### src/rtl/mem_port_arbiter.sv
// mem_port_arbiter
//   Shares one single-ported unified memory between the instruction-fetch
//   path and the load/store data path. One transaction is outstanding at a
//   time: a requester is granted in IDLE, the arbiter waits in WAIT for the
//   memory acknowledge and routes the response back to the owner. A streak
//   counter keeps fetch from starving behind back-to-back data accesses, and
//   a timeout counter drops into a sticky ERR state if memory never answers.
//
// Ports
//   clk, rst                  clock (rising edge), synchronous active-low reset
//   if_req/if_addr            fetch request, held until if_gnt
//   if_gnt/if_rvalid/if_rdata fetch grant and one-cycle response
//   d_req/d_we/d_addr/d_wdata data request, held until d_gnt
//   d_gnt/d_rvalid/d_rdata    data grant and one-cycle response (store ack)
//   mem_en/mem_we/mem_addr/mem_wdata  memory command
//   mem_rvalid/mem_rdata      memory response
//   err                       sticky timeout error
module mem_port_arbiter #(
  parameter int A_WIDTH         = 32,
  parameter int DATA_WIDTH      = 32,
  parameter int MAX_DATA_STREAK = 4,
  parameter int TIMEOUT         = 15
) (
  input  logic                  clk,
  input  logic                  rst,
  input  logic                  if_req,
  input  logic [A_WIDTH-1:0]    if_addr,
  output logic                  if_gnt,
  output logic                  if_rvalid,
  output logic [DATA_WIDTH-1:0] if_rdata,
  input  logic                  d_req,
  input  logic                  d_we,
  input  logic [A_WIDTH-1:0]    d_addr,
  input  logic [DATA_WIDTH-1:0] d_wdata,
  output logic                  d_gnt,
  output logic                  d_rvalid,
  output logic [DATA_WIDTH-1:0] d_rdata,
  output logic                  mem_en,
  output logic                  mem_we,
  output logic [A_WIDTH-1:0]    mem_addr,
  output logic [DATA_WIDTH-1:0] mem_wdata,
  input  logic                  mem_rvalid,
  input  logic [DATA_WIDTH-1:0] mem_rdata,
  output logic                  err
);

  localparam int SW = $clog2(MAX_DATA_STREAK + 1);
  localparam int TW = $clog2(TIMEOUT + 1);
  localparam logic [SW-1:0] STREAK_MAX = SW'(MAX_DATA_STREAK);
  localparam logic [TW-1:0] TMO_LAST   = TW'(TIMEOUT - 1);

  typedef enum logic [1:0] {IDLE, WAIT, ERR} state_t;

  state_t        state;
  logic          owner;     // 0 = fetch, 1 = data
  logic          owner_we;
  logic [SW-1:0] streak;
  logic [TW-1:0] tmo;

  logic fetch_wins;
  logic grant_f;
  logic grant_d;
  logic resp;

  // Data wins by default; fetch wins when data is idle or fetch has waited
  // through a full streak of data grants.
  assign fetch_wins = if_req && (!d_req || (streak == STREAK_MAX));
  assign grant_f    = (state == IDLE) && fetch_wins;
  assign grant_d    = (state == IDLE) && d_req && !fetch_wins;
  assign resp       = (state == WAIT) && mem_rvalid;

  // Grant and response paths are combinational so a request is accepted in
  // the same cycle and the memory response passes straight to the owner.
  always_comb begin
    if_gnt    = grant_f;
    d_gnt     = grant_d;
    mem_en    = grant_f || grant_d;
    mem_we    = 1'b0;
    mem_addr  = '0;
    mem_wdata = '0;
    if (grant_d) begin
      mem_we    = d_we;
      mem_addr  = d_addr;
      mem_wdata = d_wdata;
    end else if (grant_f) begin
      mem_addr  = if_addr;
    end
    if_rvalid = resp && !owner;
    d_rvalid  = resp && owner;
    if_rdata  = if_rvalid ? mem_rdata : '0;
    d_rdata   = (d_rvalid && !owner_we) ? mem_rdata : '0;
    err       = (state == ERR);
  end

  // Sequencer: latch the owner on a grant, wait for the acknowledge, and
  // fall into ERR after TIMEOUT silent WAIT cycles.
  always_ff @(posedge clk) begin
    if (!rst) begin
      state    <= IDLE;
      owner    <= 1'b0;
      owner_we <= 1'b0;
      streak   <= '0;
      tmo      <= '0;
    end else begin
      case (state)
        IDLE: begin
          if (grant_f || grant_d) begin
            state    <= WAIT;
            owner    <= grant_d;
            owner_we <= grant_d && d_we;
            tmo      <= '0;
            if (grant_d && if_req)
              streak <= (streak == STREAK_MAX) ? streak : streak + SW'(1);
            else
              streak <= '0;
          end
        end
        WAIT: begin
          if (mem_rvalid)
            state <= IDLE;
          else if (tmo == TMO_LAST)
            state <= ERR;
          else
            tmo <= tmo + TW'(1);
        end
        ERR:     state <= ERR;
        default: state <= IDLE;
      endcase
    end
  end

endmodule

### config.mk
export PLATFORM = asap7
export DESIGN_NAME = mem_port_arbiter
export DESIGN_NICKNAME = d
export VERILOG_FILES = /design/src/rtl/mem_port_arbiter.sv
export SDC_FILE = /design/constraint.sdc
export NUM_CORES = 1
export LEC_CHECK = 0
export BUFFER_PORTS_ARGS = -buffer_cell BUFx4_ASAP7_75t_R
export CAP_MARGIN = 20
export CORE_MARGIN = 2
export CORE_UTILIZATION = 36
export CORNER = TC
export CTS_CLUSTER_DIAMETER = 5
export CTS_CLUSTER_SIZE = 24
export DETAILED_ROUTE_END_ITERATION = 16
export HOLD_SLACK_MARGIN = 15.0
export PLACE_DENSITY_LB_ADDON = 0.2
export SLEW_MARGIN = 25
export SYNTH_ARGS = -nofsm -noshare
export SYNTH_HDL_FRONTEND = slang
export SYNTH_SLANG_ARGS = --single-unit
### constraint.sdc
# times in ps, capacitances in fF
create_clock -name clk -period 421 [get_ports clk]
set_input_delay 42.1 -clock clk [delete_from_list [all_inputs] [get_ports clk]]
set_output_delay 42.1 -clock clk [all_outputs]
set_load 5 [all_outputs]
Word level (Yosys, flattened, before mapping). Index checks and enable logic that the tools add are counted.

Reductions and logical operators: 22. $add $sub $neg: 2. Muxes and demuxes: 16. Equal/unequal tests: 9.

Operators by type and width (number): $mux 32 (5); $mux 4 (3); $logic_and 1x1->1 (10); $ne 2x2->1 const B (4); $pmux 4 s2 (1); $mux 2 (3); $mux 3 (2); $pmux 2 s3 (1); $add 4x1->4 const B (1); $eq 4x4->1 const B (1); $logic_not 1->1 (4); $reduce_and 2->1 (2); $reduce_and 4->1 (1); $add 3x1->3 const B (1); $eq 3x3->1 const B (1); $ne 3x2->1 const B (1); $reduce_and 3->1 (1); $eq 2x1->1 const B (1); $eq 2x2->1 const B (1); $logic_not 2->1 (1); $logic_or 1x1->1 (2); $reduce_bool 2->1 (1); $mux 1 (1).

Register bits after elaboration: 11. Input bits: 134. Logic and storage cells: 54.

Longest topological paths before layout.
Depth in word-level cells: 8. Mapped depth: 5. Depth with buffers taken out: 5.

Worst setup path before layout. OpenSTA, ideal clock, no wires.

Path type: register to output. From: register state[1]. To: output port mem_addr[14]. Setup slack: 159.1 ps. Required time: 378.9 ps. Buffers on the path: 2. Cell stages (with the launch flop): 6. Arrival time: 219.8 ps. Cells stage by stage: DFFHQNx1 > AND3x2 > OA31x2 > BUFx12f > BUFx12f > AO32x2.

Cells in the longest elaborated chain, start to end: 4. Elaborated cells on any way between the ends: 6.

RTL lines: from (decl) (RTL line 54) `state_t state;`; from (signal assigned) (RTL line 99) `state <= IDLE;`; from (signal assigned) (RTL line 108) `state <= WAIT;`; from (signal assigned) (RTL line 120) `state <= IDLE;`; $logic_not 2->1 * (RTL line 68, 69); $logic_and 1x1->1 (on tied branches) (RTL line 68, 69); $mux 32 or $logic_and 1x1->1 (tied branches) (RTL line 85, 69); $mux 32 * (RTL line 81) `if (grant_d) begin`; to (decl) (RTL line 40) `output logic [A_WIDTH-1:0] mem_addr,`.

Every way passes the cells marked *; elsewhere a longest branch is shown, timed or not.

Worst setup path in the final report.
From: register state[1]. To: output port mem_addr[31].

The elaborated chain is that of the path after synthesis.

==> impl_metrics.py <==
metrics = {
    "status": {
        "status": "completed",
    },
    "cts": {
        "ctsResizeCount": 0,
        "clkSinkCount": 11,
        "clockBufferDepth": 2,
        "cts.clk_slew.worst_paths_ps": 22,
        "tritoncts": "done",
        "cts_setup_buffers": 0,
        "cts_buffers": 3,
        "cts_root_buf": "BUFx2",
        "ctsHoldBuffers": 0,
        "clk_latency_ps": 41,
        "htreeDepth": 1,
    },
    "placement": {
        "gp_congestion": 0.623,
        "hpwl_um": 1500,
        "numPortBuffers": 268,
    },
    "cells_and_area": {
        "final_cell_mix": "268 x BUFx4, 100 x AND2x2, 22 x AO32x1",
        "layout-drive-gt1-share": 0.846,
        "area_growth_pct": 116,
        "antennaDiodeCount": 0,
        "final_common_cell": "BUFx4",
        "n_fill_cell": 373,
        "nNetsFinal": 614,
    },
    "sta": {
        "max_freq_mhz": 2630,
        "rsz0062_at_grt": "false",
        "tightestPinTransition_ps": 110,
        "finalSetupTns_ps": 0,
        "max_slew_margin": 0.655,
        "min_period_over_period": 0.904,
        "holdWs_ps": 33.1,
        "finalSetupViolations": 0,
        "slew_violations": 0,
        "clock-skew-final_ps": 2.17,
        "post-route-min-period_ps": 381,
        "hold_viol": 0,
    },
    "critical_path": {
        "critPathCaptureType": "primary output",
        "crit_chain": "AND3x2, OA31x2, BUFx6f, AO32x1, BUFx4",
        "max_stage_delay_ps": 72,
        "cp_max_fo": 32,
        "crit_buf_inv": 2,
        "crit_type": "register to primary output",
        "rrSetupSlack_ps": 136,
        "required_ps": 379,
        "slowest_stage": "DFFHQNx1",
        "startpoint_type": "register",
        "arrival_ps": 339,
        "cp_top_family": "compound AO/OA/AOI/OAI gates",
    },
    "route": {
        "vias_per_cell": 6.50,
        "wirelength_m2_um": 450,
        "vias": 3493,
        "drtAntennaViolNets": 0,
        "wl_um": 1660,
        "drcViolationCount": 0,
        "dr.pass1.iters": 3,
        "drt_iter0_drc": 109,
        "wl_m4_um": 343,
        "routedWlPerCell_um": 3.09,
        "dr_wl_m3_um": 668,
    },
    "yosys": {
        "synth_comb_area_leader": "simple AND/OR/NAND/NOR gates",
        "synth_fp_nets": 357,
        "synthSimpleGateAreaFrac": 0.469,
        "synth_compound_area_frac": 0.273,
        "ys.warnings.count": 1,
        "synth_xor_area_frac": 0.00674,
        "syn_area_sq_um": 23.8,
        "synth_top_area_share": 0.368,
        "synth_top_cell_by_area": "AND2x2",
        "synth_top_cells_by_area": "AND2x2 37%, DFFHQNx1 13%, AO32x1 11%",
        "avgSynthCellArea_sq_um": 0.107,
        "seq_area_frac_synth": 0.135,
        "synth_ff_type": "DFFHQNx1",
        "synth-seq-cells": 11,
        "synthCells": 223,
        "async_reset_ff_frac": 0,
        "synth_cell_types": 28,
        "yosys.area_share.adder": 0,
    },
    "floorplanning": {
        "row_count": 29,
        "dieArea_sq_um": 147,
        "start_util": 0.378,
        "dieWidth_um": 12.1,
        "core_area_sq_um": 63.0,
        "die_h_um": 12.1,
        "io_pins": 269,
    },
    "global_routing": {
        "grt_pass1_wl_um": 2280,
        "grtUsageTotal": 0.128,
        "grt_pass1_vias": 3226,
        "grt_max_degree": 37,
        "grt.overflow.total": 0,
    },
    "power_and_ir_drop": {
        "vdd.ir_drop.worst_mv": 1.62,
        "power-per-cell-area_nw_per_um2": 6100,
        "total_power_uw": 313,
        "leakage_uw": 0.0648,
    },
    "job": {
        "max_cap_viol_count": 0,
    },
    "hold_path": {
        "hold_class": "input port to register",
    },
}
==> worst reg2reg max path: cells and delay by family, from the launching register on <==
| family | cells | stage delay [ps] |
|---|---|---|
| AO/OA/AOI/OAI | 2 | 91 |
| AND/OR/NAND/NOR | 2 | 68 |
| flip-flops | 1 | 69 |
| buffers and inverters | 1 | 46 |
==> path summary, 6_finish.rpt <==
check,start,to,depth (start not counted)
hold reg to reg,owner,owner,3
hold / removal,rst,owner,3
setup / recovery,state[1],mem_addr[31],5
setup reg to reg,state[0],owner_we,5
==> synth_stat cells, types with 4 or more instances <==
library cell	n
AND2x2	100
AO32x1	22
BUFx2	11
DFFHQNx1	11
INVx1	11
AO32x2	10
AND3x1	7
OA211x2	5
OA21x2	5
BUFx3	4
NAND2x1	4
OAI21x1	4
OR3x1	4
==> cells by family (layout without fill, tap and decap cells) <==
family,after synthesis,count (layout)
DFF,11,11
and+or+nand+nor,125,125
xor gates and xnor gates,1,1
buffers and inverters,32,288
AOI/OAI and AO/OA,54,54
==> metrics by stage <==
step                      setup WS [ps]  instance area [sq um]   util  std cells
after CTS                          46.4                   51.3  0.814        537
final                              40.3                   51.3  0.814        537
after detailed placement           95.5                   51.0  0.810        533
after floorplan                     159                   23.8      -        223
after global routing               31.1                   51.3  0.814        537
after global placement             99.5                   51.0  0.810        533
==> area by class of cell <==
class	count	area, sq um	share of cell area
repair buffers	272	27.8	0.541
multi-input cells	180	17.8	0.347
flip-flops and latches	11	3.21	0.0625
clock buffers	4	0.292	0.00568
inverters	12	0.539	0.0105
well taps	58	1.69	0.0330
==> state kept, by name (all words and copies together) (netlist names) <==
signal,flops
state,2
owner_we,1
owner,1
tmo,4
streak,3
==> where the power goes <==
part | internal, uW | total [uW] | switching, uW
registers | 35.3 | 38.7 | 3.39
logic | 122 | 254 | 132
clock network | 9.62 | 20.4 | 10.8
total | 167 | 313 | 146
==> layer usage <==
layer,global-route usage,share of wire,up-vias
M1,-,-,1296
M2,0.205,0.27,1641
M3,0.230,0.40,390
M4,0.125,0.21,166
M5,0.0797,0.12,0
M6,0,0,0
M7,0,0,-
No activity file was read; power rests on OpenSTA's default activity.
